--- config.mk ---
export PLATFORM = ihp-sg13g2
export DESIGN_NAME = fib_index_finder
export DESIGN_NICKNAME = d
export VERILOG_FILES = /design/src/rtl/fib_pkg.sv /design/src/rtl/fib_seq_gen.sv /design/src/rtl/fib_index_finder.sv
export SDC_FILE = /design/constraint.sdc
export NUM_CORES = 1
export LEC_CHECK = 0
export BUFFER_PORTS_ARGS = -buffer_cell sg13g2_buf_4
export CORE_MARGIN = 22
export CORE_UTILIZATION = 59
export DETAILED_ROUTE_END_ITERATION = 10
export HOLD_SLACK_MARGIN = 0.08
export PLACE_DENSITY = 0.91
export SYNTH_ARGS = -nofsm -noshare
export SYNTH_HDL_FRONTEND = slang
export SYNTH_HIERARCHICAL = 1
export SYNTH_SLANG_ARGS = --single-unit
--- constraint.sdc ---
create_clock -name clk -period 2.08 [get_ports clk]
set_clock_uncertainty 0.1 [all_clocks]
set_input_delay 0.104 -clock clk [delete_from_list [all_inputs] [get_ports clk]]
set_output_delay 0.104 -clock clk [all_outputs]
set_load 0.01 [all_outputs]
--- src/rtl/fib_pkg.sv ---
// fib_pkg: shared Fibonacci state enum, sequence seeds F0/F1 and max_index(width) helper
package fib_pkg;
  typedef enum logic {IDLE, SEARCH} state_t;
  localparam int F0 = 0;
  localparam int F1 = 1;
  function automatic int max_index(input int w);
    longint a = 0;
    longint b = 1;
    longint t;
    int l = 0;
    while (a < (longint'(1) << w) - 1) begin
      t = a + b;
      a = b;
      b = t;
      l++;
    end
    return l;
  endfunction
endpackage

--- src/rtl/fib_seq_gen.sv ---
// fib_seq_gen: registered Fibonacci pair; ports clk,rst,load(cur=F0,nxt=F1),adv(cur<=nxt,nxt<=cur+nxt) -> cur,nxt
module fib_seq_gen
  import fib_pkg::*;
#(
  parameter int W = 9
) (
  input  logic         clk,
  input  logic         rst,
  input  logic         load,
  input  logic         adv,
  output logic [W-1:0] cur,
  output logic [W-1:0] nxt
);
  always_ff @(posedge clk or posedge rst)
    if (rst) begin
      cur <= '0;
      nxt <= '0;
    end else if (load) begin
      cur <= W'(F0);
      nxt <= W'(F1);
    end else if (adv) begin
      cur <= nxt;
      nxt <= cur + nxt;
    end
endmodule

--- src/rtl/fib_index_finder.sv ---
// fib_index_finder: smallest L with F(L)>=in_value plus exact flag; ports clk,rst,in_valid/in_value/in_ready -> out_valid/out_level/out_exact
module fib_index_finder
  import fib_pkg::*;
#(
  parameter int WIDTH = 8,
  parameter int LVL_W = 8
) (
  input  logic             clk,
  input  logic             rst,
  input  logic             in_valid,
  input  logic [WIDTH-1:0] in_value,
  output logic             in_ready,
  output logic             out_valid,
  output logic [LVL_W-1:0] out_level,
  output logic             out_exact
);
  state_t state, state_nx;
  logic [WIDTH-1:0] target;
  logic [LVL_W-1:0] lvl;
  logic [WIDTH:0] cur, nxt;
  logic accept, hit;
  assign accept = in_valid && state == IDLE;
  assign hit = state == SEARCH && cur >= {1'b0, target};
  fib_seq_gen #(.W(WIDTH + 1)) u_seq (
    .clk (clk),
    .rst (rst),
    .load(accept),
    .adv (state == SEARCH && !hit),
    .cur (cur),
    .nxt (nxt)
  );
  always_ff @(posedge clk or posedge rst)
    if (rst) state <= IDLE;
    else state <= state_nx;
  always_comb
    state_nx = state == IDLE ? (in_valid ? SEARCH : IDLE) :
               state == SEARCH ? (hit ? IDLE : SEARCH) : IDLE;
  always_comb in_ready = state == IDLE;
  always_ff @(posedge clk or posedge rst)
    if (rst) begin
      target    <= '0;
      lvl       <= '0;
      out_valid <= 1'b0;
      out_level <= '0;
      out_exact <= 1'b0;
    end else begin
      out_valid <= hit;
      if (accept) begin
        target <= in_value;
        lvl    <= '0;
      end else if (state == SEARCH && !hit) lvl <= lvl + LVL_W'(1);
      if (hit) begin
        out_level <= lvl;
        out_exact <= cur == {1'b0, target};
      end
    end
endmodule

==> results of run 1 <==
==> Yosys cell counts (2+ instances only) <==
cell	count	area [um^2]
nand2b_1	12	109
buf_1	6	43.5
xnor2_1	10	145
nand3_1	2	18.1
o21ai_1	11	99.8
inv_1	14	76.2
and2_1	3	27.2
a21o_1	2	25.4
buf_4	5	72.6
nand2_1	33	240
nor2b_1	12	109
a221oi_1	12	174
dfrbpq_1	45	2200
nor4_2	2	43.5
a21oi_1	13	118
nor2_1	22	160
or2_1	5	45.4
mux2_1	27	490
nand4_1	5	54.4
xor2_1	3	43.5
a22oi_1	3	32.5
nor3_1	2	18.1
==> stage by stage <==
stage / power (mW) / util, % / instance area (um^2)
2_1_floorplan: 2.69 / - / 4460
3_3_place_gp: 2.91 / 66.6 / 4780
3_5_place_dp: 2.98 / 66.6 / 4780
4_1_cts: 3.34 / 70.7 / 5080
5_1_grt: 3.53 / 70.7 / 5080
6_report: 3.34 / 70.7 / 5080
==> timing repair <==
| item | in CTS | in global routing |
|---|---|---|
| hold buffers | 9 | 0 |
| hold endpoints to repair | 11 | 0 |
| resized for setup | 0 | 0 |
| setup buffers | 0 | 0 |
==> worst paths after layout <==
kind                                endpoint  slack (ns)
worst min-delay path                  lvl[4]        0.18
worst min register to register  out_level[5]        0.22
max in group asynchronous             lvl[6]        0.96
worst max register to register  out_level[2]        0.31
min in group asynchronous          target[6]        0.43
worst max-delay path            out_level[2]        0.31
==> layer usage <==
| metal | GRT usage [%] | vias to the layer above | share of wire (%) |
|---|---|---|---|
| Metal2 | 18.6 | 894 | 57 |
| Metal3 | 8.45 | 58 | 38 |
| Metal1 | - | 1019 | - |
| Metal4 | 0.162 | 0 | 4.6 |
| Metal5 | 0 | - | 0 |
==> registers in the layout, indices dropped and copies added (netlist names) <==
name,count
u_seq/cur,9
u_seq/nxt,9
lvl,8
out_level,8
target,8
out_exact,1
out_valid,1
state,1
==> logic make-up after synthesis <==
kind of cell / share of synthesized area (%)
AND/OR/NAND/NOR: 20.4
flip-flops: 49.4
AO/OA/AOI/OAI: 10.1
multiplexers: 11.0
buffers and inverters: 4.84
XOR/XNOR: 4.23
==> where the power goes <==
group          internal (mW)  switching, mW
sequential              1.58          0.183
clock                  0.163          0.183
combinational          0.584          0.647
total                   2.33           1.01
==> tightest hold or removal path, cell delays in order <==
cell and delay (ns):
buf_4 0.06, nor2b_1 0.12, nor2_1 0.07, mux2_1 0.10
==> final cells by class <==
class	instances	area share (%)
inverters	14	1.50
clock inverters	3	0.322
flip-flops and latches	45	43.4
repair buffers	52	12.0
multi-input cells	186	40.2
clock buffers	9	2.57
==> summary.md, run 1 <==
| Metric | Value |
|---|---|
| Outcome | `complete, no violations` |
| Worst-case setup margin in the final layout | `0.310 ns` |
| DIE WIDTH | `131 um` |
| Via count | `1971` |
| Worst Hold Path Cells | `4` |
| Final period demand of the worst path | `between 1.5 and 2 ns` |
| Slowest stage delay, CP | `0.27 ns` |
| Average wire length per cell after detail routing | `25.1 um` |
| Maximum number of pins on one net before global-route repair | `9` |
| Routed via count divided by cell count | `6.38` |
| Critical R2R Launch | `u_seq/cur[3]` |
| Critical-path maximum fanout | `8` |
| Clock-pin slew on the worst setup and hold paths | `around 0.05 ns` |
| Synth warnings | `4` |
| Capturing element type of the critical path | `flop` |
| Max-fanout violation count | `0` |
| Buffer type at the clock tree root | `buf_4` |
| Clock Sink Count | `45` |
| Pre-CTS setup slack | `0.349 ns` |
| CTS tree | `built` |
| Count of unresolved DRC violations after routing | `0` |
| Total congestion overflow | `0` |
| Worst-Skew Late Latency | `0.23 ns` |
| Origin of the worst setup path | `u_seq/cur[3]` |
| CTS max path bufs | `2` |
| Synthesized area | `4460 um^2` |
| RSZ-0062 raised after global routing | `no` |
| Area growth from synthesis to final layout | `13.9%` |
| Number of setup violations in the final report | `0` |
| Row count | `22` |
| Detailed-router iteration count before antenna repair | `4` |
| Length of routed Metal3 wiring | `2960 um` |
| Combined flip-flop and latch cell area | `2200 um^2` |
| Syn_nets | `268` |
| TritonCTS buffer count | `9` |
| Overall die height | `approximately 130 um` |
| Multi-input combinational cell area | `2040 um^2` |
| Via count of the first global-routing pass | `1889` |
| Worst voltage drop across the vdd grid | `between 3 and 4 mV` |
| Slew HR | `90.0%` |
| N_taps | `0` |
| Number of distinct library cells after synthesis | `30` |
| Number of standard cells in the final layout excluding fillers | `about 310` |
| Cell chain of the critical path | `nor2b_1, nor4_2, a22oi_1, buf_1, a22oi_1, buf_1, mux2_1` |
| Instance count of the mapped netlist | `257` |
| Detailed placement HPWL | `5700 um` |
| Leakage power total | `170 nW` |
| Total length of routed Metal4 wires | `353 um` |
| Pins over their slew limit | `0` |
| Core outline area | `7190 um^2` |
| Leading cell type in the layout, fill and taps excluded | `dfrbpq_1` |
| Worst Setup Start Kind | `flop` |
| Number of buffer cells added on primary ports | `21` |
| Cell Count Post-Placement | `288` |
| Sum of buffers and inverters on the critical path | `2` |
| Fin Setup TNS | `0 ns` |
| # H-tree levels | `3` |
| Ratio of cells with drive above 1 in the final layout | `11.3%` |
| FILL cells | `between 200 and 300` |
| Antenna cell count | `0` |
| Tightest hold margin | `about 0.18 ns` |
| Share of synthesized area occupied by flip-flops and latches | `49.4%` |
| Most frequent cells in the layout | `dfrbpq_1, nand2_1, buf_4` |
| Crit Path Category | `flop to flop` |
| Wire length of the first global-routing pass | `approximately 12000 um` |
| Initial drt markers | `slightly above 90` |
| Hold Crit Class | `input pin to flop` |
| Stages on worst setup path | `7` |
| Synth Flop Type | `dfrbpq_1` |
| Actual transition at the worst max-transition pin | `0.252 ns` |
| Combined global-route utilization of all metal layers | `under 10%` |
| Number of maximum-capacitance violations | `0` |
| Number of register bits inferred by synthesis | `between 40 and 50` |
| Routability congestion estimate from global placement | `0.490` |
| Sum of routed wire segments on Metal2 | `4430 um` |
| Initial cell density of the core | `62.1%` |
| Power density cells | `658 nW/um^2` |
| Cell at the slowest stage of the critical path | `buf_1` |
| Initial antenna violation count | `0` |
| Antenna viol nets, final | `0` |
| Syn_area_per_cell | `17.4 um^2` |
| Die area | `17100 um^2` |
| Count of pins on the block boundary | `22` |
| Top cell family by delay on the critical path | `buffers and inverters` |
| Startpoint of the lowest-slack hold path | `in_valid` |
| Final critical-path share of the clock period | `85.1%` |
| Arrival @ worst endpoint | `1.78 ns` |
| Total wire length | `around 7700 um` |
| Number of hold violations in the final report | `0` |
| Data required time of the critical path | `around 2.1 ns` |
| Path depth of the worst reg2reg path | `7` |
| NumNets Final | `319` |
| Achievable frequency | `565 MHz` |
(Power assumes the default switching activity.)
==> inputs of run 2 (changes only) <==
ABC_AREA = 1   (was not set)
==> summary.md, run 2 <==
| Metric | Value |
|---|---|
| Worst Setup Start Kind | `flop` |
| Count of pins on the block boundary | `22` |
| Slew HR | `approximately 88%` |
| Most frequent cells in the layout | `nand2_1, dfrbpq_1, inv_1` |
| Top-count cell post-synth | `nand2_1` |
| Length of routed Metal3 wiring | `between 2000 and 3000 um` |
| Cell chain of the critical path | `inv_4, nor2_2, nor2_1, nand2_1, nand2_1, nand2_1, nand2_2, nand2_2, nand2_2, nand3_1, inv_4, inv_1, nor2_1, buf_1, nand3_1, nand2_1` |
| Pre-CTS setup slack | `0.308 ns` |
| Worst-case setup margin in the final layout | `between 0.2 and 0.25 ns` |
| Number of hold violations in the final report | `0` |
| Maximum number of pins on one net before global-route repair | `9` |
| Routed via count divided by cell count | `about 6.0` |
| Worst-Skew Late Latency | `0.22 ns` |
| Initial drt markers | `around 110` |
| Actual transition at the worst max-transition pin | `0.289 ns` |
| FILL cells | `~320` |
| Average wire length per cell after detail routing | `between 20 and 25 um` |
| Number of setup violations in the final report | `0` |
| Wire length of the first global-routing pass | `12400 um` |
| Ratio of cells with drive above 1 in the final layout | `18.7%` |
| Worst voltage drop across the vdd grid | `7.69 mV` |
| Fin Setup TNS | `0 ns` |
| Total wire length | `7550 um` |
| Final critical-path share of the clock period | `between 90% and 100%` |
| Tightest hold margin | `0.127 ns` |
| Combined global-route utilization of all metal layers | `about 6.4%` |
| TritonCTS buffer count | `9` |
| Largest area contributor in the synthesized netlist | `dfrbpq_1` |
| Capturing element type of the critical path | `flop` |
| Worst setup slack for register-to-register paths | `0.20 ns` |
| Total length of routed Metal4 wires | `305 um` |
| Slowest stage delay, CP | `0.24 ns` |
| Achievable frequency | `approximately 530 MHz` |
| Routability congestion estimate from global placement | `just under 0.5` |
| RSZ-0062 raised after global routing | `no` |
| Reg-to-reg endpoint | `u_seq/nxt[8]` |
| Top cells by instance count after synthesis | `nand2_1, dfrbpq_1, inv_1` |
| CTS Hold Buffers Added | `9` |
| Post-CTS Repair Setup Buffers | `0` |
| Initial antenna violation count | `0` |
| Synthesized area | `4330 um^2` |
| Critical-path maximum fanout | `8` |
| Biggest registers after layout | `u_seq/cur: 9 flops, u_seq/nxt: 9 flops` |
| Synth Flop Type | `dfrbpq_1` |
| Number of gates resized after CTS | `0` |
| Outcome | `complete, no violations` |
| Detailed-router iteration count before antenna repair | `4` |
| Synth top area share | `slightly above 50%` |
| Area growth from synthesis to final layout | `14.8%` |
| Cell Count Post-Placement | `about 320` |
| NumNets Final | `353` |
| Leading cell type in the layout, fill and taps excluded | `nand2_1` |
| Sum of routed wire segments on Metal2 | `between 4000 and 5000 um` |
| Number of maximum-capacitance violations | `0` |
| Post-layout total power | `3.50 mW` |
| Antenna cell count | `0` |
| CTS max path bufs | `2` |
| Max-fanout violation count | `0` |
| Initial cell density of the core | `61.0%` |
| Die area | `between 15000 and 20000 um^2` |
| Antenna viol nets, final | `0` |
| Sum of buffers and inverters on the critical path | `4` |
| Multi-input combinational cell area | `around 1800 um^2` |
| CTS tree | `built` |
| Post-route design area | `4980 um^2` |
| Syn_nets | `about 300` |
| Number of register bits inferred by synthesis | `45` |
| Combined flip-flop and latch cell area | `~2200 um^2` |
| Crit Path Category | `flop to flop` |
| Core outline area | `about 7000 um^2` |
| Pins over their slew limit | `0` |
| Total congestion overflow | `0` |
| Stages on worst setup path | `16` |
| Arrival @ worst endpoint | `roughly 1.9 ns` |
| Most frequent cell on the critical path | `nand2_1` |
| Clock-pin slew on the worst setup and hold paths | `0.04 ns` |
| Top cell family by delay on the critical path | `simple AND/OR/NAND/NOR gates` |
| Data required time of the critical path | `between 2 and 2.5 ns` |
| Detailed placement HPWL | `5640 um` |
| Number of buffer cells added on primary ports | `21` |
| Path depth of the worst reg2reg path | `16` |
| DIE WIDTH | `130 um` |
| Leakage power total | `169 nW` |
| Hold Crit Class | `input pin to async pin` |
| Count of unresolved DRC violations after routing | `0` |
| Share of synthesized area occupied by flip-flops and latches | `50.9%` |
| # H-tree levels | `3` |
| Cell at the slowest stage of the critical path | `nor2_1` |
| Critical R2R Launch | `u_seq/cur[1]` |
| Buffer type at the clock tree root | `buf_4` |
| Via count | `2045` |
| Via count of the first global-routing pass | `2004` |
| Row count | `22` |
| N_taps | `0` |
| Number of standard cells in the final layout excluding fillers | `343` |
| Top post-synthesis cells by area | `dfrbpq_1, nand2_1, o21ai_1` |
| Clock Sink Count | `45` |
| Synth warnings | `4` |
| Overall die height | `130 um` |
| Final standard cell utilization of the core | `between 70% and 80%` |
| Syn_area_per_cell | `14.9 um^2` |
| Placed instance area | `4680 um^2` |
| Power density cells | `704 nW/um^2` |
| Final period demand of the worst path | `1.88 ns` |
| Instance count of the mapped netlist | `291` |
| Number of distinct library cells after synthesis | `26` |
==> run 2: cell count changes after synthesis, moves of 5 or more <==
cell	before	now
o21ai_1	11	34
xnor2_1	10	4
nand3_1	2	19
inv_1	14	40
nor2_1	22	16
a221oi_1	12	0
mux2_1	27	3
or2_1	5	0
nand2_2	0	21
nand2b_1	12	3
nand2_1	33	60
nand4_1	5	0
nor2_2	0	5
nor2b_1	12	3
==> run 2: how the worst max path moves through the flow <==
stage | from | endpoint | slack [ns]
2_1_floorplan | u_seq/cur[1] | u_seq/nxt[1] | 0.61
3_3_place_gp | u_seq/cur[1] | u_seq/nxt[6] | 0.41
3_5_place_dp | u_seq/cur[2] | u_seq/nxt[6] | 0.31
4_1_cts | u_seq/cur[1] | u_seq/nxt[8] | 0.27
5_1_grt | u_seq/cur[2] | u_seq/nxt[6] | 0.08
6_report | u_seq/cur[1] | u_seq/nxt[8] | 0.20
==> run 2: cells by family after synthesis <==
logic type,synth area share (%)
XOR/XNOR,3.35
flip-flops,50.9
AO/OA/AOI/OAI,10.0
multiplexers,1.26
AND/OR/NAND/NOR,26.9
buffers and inverters,7.58
==> run 2: worst register-to-register path: cells and delay by family, from the launching register on <==
family / cells / stage delay, ns
AND/OR/NAND/NOR: 12 / 1.05
buffers and inverters: 4 / 0.40
flip-flops: 1 / 0.22
==> run 2: layout make-up <==
type | count | area share, %
Clock buffer | 9 | 2.63
Clock inverter | 3 | 0.328
Inverter | 45 | 5.25
Multi-Input combinational cell | 196 | 36.2
Sequential cell | 45 | 44.3
Timing Repair Buffer | 45 | 11.3
==> run 2: report_power, final <==
group	internal, mW	switching, mW
registers	1.68	0.189
logic	0.496	0.792
clock network	0.163	0.184
total	2.34	1.16
==> run 2: layer usage <==
layer	share of wire [%]	GRT usage (%)	vias to the layer above
Metal4	4.0	0.191	0
Metal3	39	8.58	63
Metal1	-	-	1056
Metal2	57	18.0	926
Metal5	0	0	-
==> inputs of run 3 (changes only) <==
BUFFER_PORTS_ARGS = -buffer_cell sg13g2_buf_2   (was -buffer_cell sg13g2_buf_4)
clock period = 2 ns   (was 2.08 ns; I/O delays follow)
==> summary.md, run 3 (synthesized netlist as in run 2, its figures left out) <==
| Metric | Value |
|---|---|
| CTS max path bufs | `2` |
| RSZ-0062 raised after global routing | `no` |
| Slew HR | `between 80 and 90%` |
| Final critical-path share of the clock period | `90.1%` |
| N_taps | `0` |
| Buffer type at the clock tree root | `buf_4` |
| Max layer used | `Metal5` |
| DIE WIDTH | `about 130 um` |
| Average wire length per cell after detail routing | `21.5 um` |
| Capturing element type of the critical path | `flop` |
| Detailed placement HPWL | `about 5700 um` |
| Number of setup violations in the final report | `0` |
| Final standard cell utilization of the core | `about two thirds` |
| Sum of routed wire segments on Metal2 | `4040 um` |
| Actual transition at the worst max-transition pin | `0.321 ns` |
| Critical-path maximum fanout | `8` |
| Most frequent cells in the layout | `nand2_1, dfrbpq_1, inv_1` |
| End of the critical path | `u_seq/nxt[7]` |
| Post-layout total power | `3.59 mW` |
| Initial drt markers | `111` |
| Clock Sink Count | `45` |
| Leading cell type in the layout, fill and taps excluded | `nand2_1` |
| Max-fanout violation count | `0` |
| Count of pins on the block boundary | `22` |
| Worst-Skew Late Latency | `0.22 ns` |
| Pins over their slew limit | `0` |
| Via count of the first global-routing pass | `between 2000 and 2500` |
| Data required time of the critical path | `2.01 ns` |
| Sw power | `approximately 1.2 mW` |
| Biggest registers after layout | `u_seq/cur: 9 flops, u_seq/nxt: 9 flops` |
| Core outline area | `7110 um^2` |
| FILL cells | `329` |
| Length of routed Metal3 wiring | `slightly below 3000 um` |
| CTS tree | `built` |
| Initial cell density of the core | `between 60% and 70%` |
| # H-tree levels | `3` |
| TritonCTS buffer count | `9` |
| Overall die height | `130 um` |
| Final period demand of the worst path | `1.80 ns` |
| Path depth of the worst reg2reg path | `16` |
| Arrival @ worst endpoint | `1.81 ns` |
| Total length of routed Metal4 wires | `367 um` |
| Fin Setup TNS | `0 ns` |
| Relative contribution of the clock network to total power | `10.2%` |
| Maximum number of pins on one net before global-route repair | `9` |
| Detailed-router iteration count before antenna repair | `4` |
| Sequential fraction of design power | `54.0%` |
| Number of hold violations in the final report | `0` |
| Clock-pin slew on the worst setup and hold paths | `0.05 ns` |
| Net Sw Frac | `33.2%` |
| Critical R2R Launch | `u_seq/cur[2]` |
| Outcome | `complete, no violations` |
| Achievable frequency | `555 MHz` |
| Reg-to-reg endpoint | `u_seq/nxt[7]` |
| Area growth from synthesis to final layout | `11.9%` |
| Antenna viol nets, final | `0` |
| Row count | `22` |
| Power density cells | `740 nW/um^2` |
| Total wire length | `7390 um` |
| Routed via count divided by cell count | `5.93` |
| Number of maximum-capacitance violations | `0` |
| Proportion of power drawn by combinational gates | `35.7%` |
| Number of buffer cells added on primary ports | `21` |
| Total congestion overflow | `0` |
| Worst voltage drop across the vdd grid | `around 5.2 mV` |
| Crit Path Category | `flop to flop` |
| Initial antenna violation count | `0` |
| Routability congestion estimate from global placement | `0.483` |
| Hold Crit Class | `input pin to async pin` |
| Post-route design area | `between 4000 and 5000 um^2` |
| Number of gates resized after CTS | `0` |
| Via count | `2034` |
| Worst Setup Start Kind | `flop` |
| Combined global-route utilization of all metal layers | `under 10%` |
| Wire length of the first global-routing pass | `roughly 12000 um` |
| Count of unresolved DRC violations after routing | `0` |
| Leakage power total | `172 nW` |
| Antenna cell count | `0` |
| NumNets Final | `353` |
| Placed instance area | `4570 um^2` |
| Cell-internal power | `around 2.4 mW` |
| Origin of the worst setup path | `u_seq/cur[2]` |
| Die area | `16800 um^2` |
| Ratio of cells with drive above 1 in the final layout | `approximately a fifth` |
| Worst setup slack for register-to-register paths | `0.20 ns` |
[run 3: power groups by stage]
| stage | Sequential [mW] | Combinational (mW) | Clock, mW |
|---|---|---|---|
| finish | 1.94 | 1.28 | 0.366 |
| global route | 1.97 | 1.44 | 0.409 |
| CTS | 1.94 | 1.28 | 0.374 |
| detailed placement | 1.95 | 1.26 | 0 |
| global placement | 1.94 | 1.19 | 0 |
| floorplan | 1.92 | 0.948 | 0 |
[run 3: worst max-delay path: stages, from the launching register on]
cell	delay, ns
dfrbpq_1	0.22
inv_2	0.05
nor2_2	0.03
nor2_1	0.07
nand2_1	0.06
nand2_1	0.04
nand2_1	0.07
nand2_2	0.04
nand2_2	0.04
nand2_2	0.06
nand3_1	0.16
inv_4	0.07
inv_1	0.05
nor2_1	0.26
buf_1	0.20
nand3_1	0.12
nand2_1	0.04
[run 3: worst min path at each step]
stage | from | to | slack, ns | cells past startpoint
2_1_floorplan | in_value[0] | target[0] | 0.11 | 2
3_3_place_gp | in_value[6] | target[6] | 0.18 | 3
3_5_place_dp | in_value[7] | target[7] | 0.18 | 3
4_1_cts | rst | u_seq/cur[3] | 0.13 | 2
5_1_grt | in_valid | target[5] | 0.13 | 3
6_report | rst | u_seq/cur[0] | 0.13 | 2
[run 3: timing repair]
action | CTS | global route
hold buffers | 8 | 0
endpoints found under the hold margin | 8 | 0
setup buffers | 0 | 0
[run 3: stage by stage]
step	hold WS [ns]	setup slack [ns]	cells
floorplan	0.114	0.533	291
global placement	0.176	0.356	323
detailed placement	0.180	0.230	323
CTS	0.128	0.233	343
global route	0.131	0.00860	343
finish	0.129	0.198	343
[run 3: area by class of cell]
class | count | area [um^2] | share of cell area, %
sequential | 45 | 2200 | 45.4
inverter | 45 | 261 | 5.39
clock buffer | 9 | 131 | 2.69
timing repair buffer | 45 | 437 | 9.01
multi-input combinational | 196 | 1800 | 37.1
clock inverter | 3 | 16.3 | 0.337
[run 3: routing by layer]
metal	global-route usage (%)	up-vias
Metal5	0	-
Metal3	8.87	81
Metal1	-	1058
Metal2	16.8	893
Metal4	0.218	2
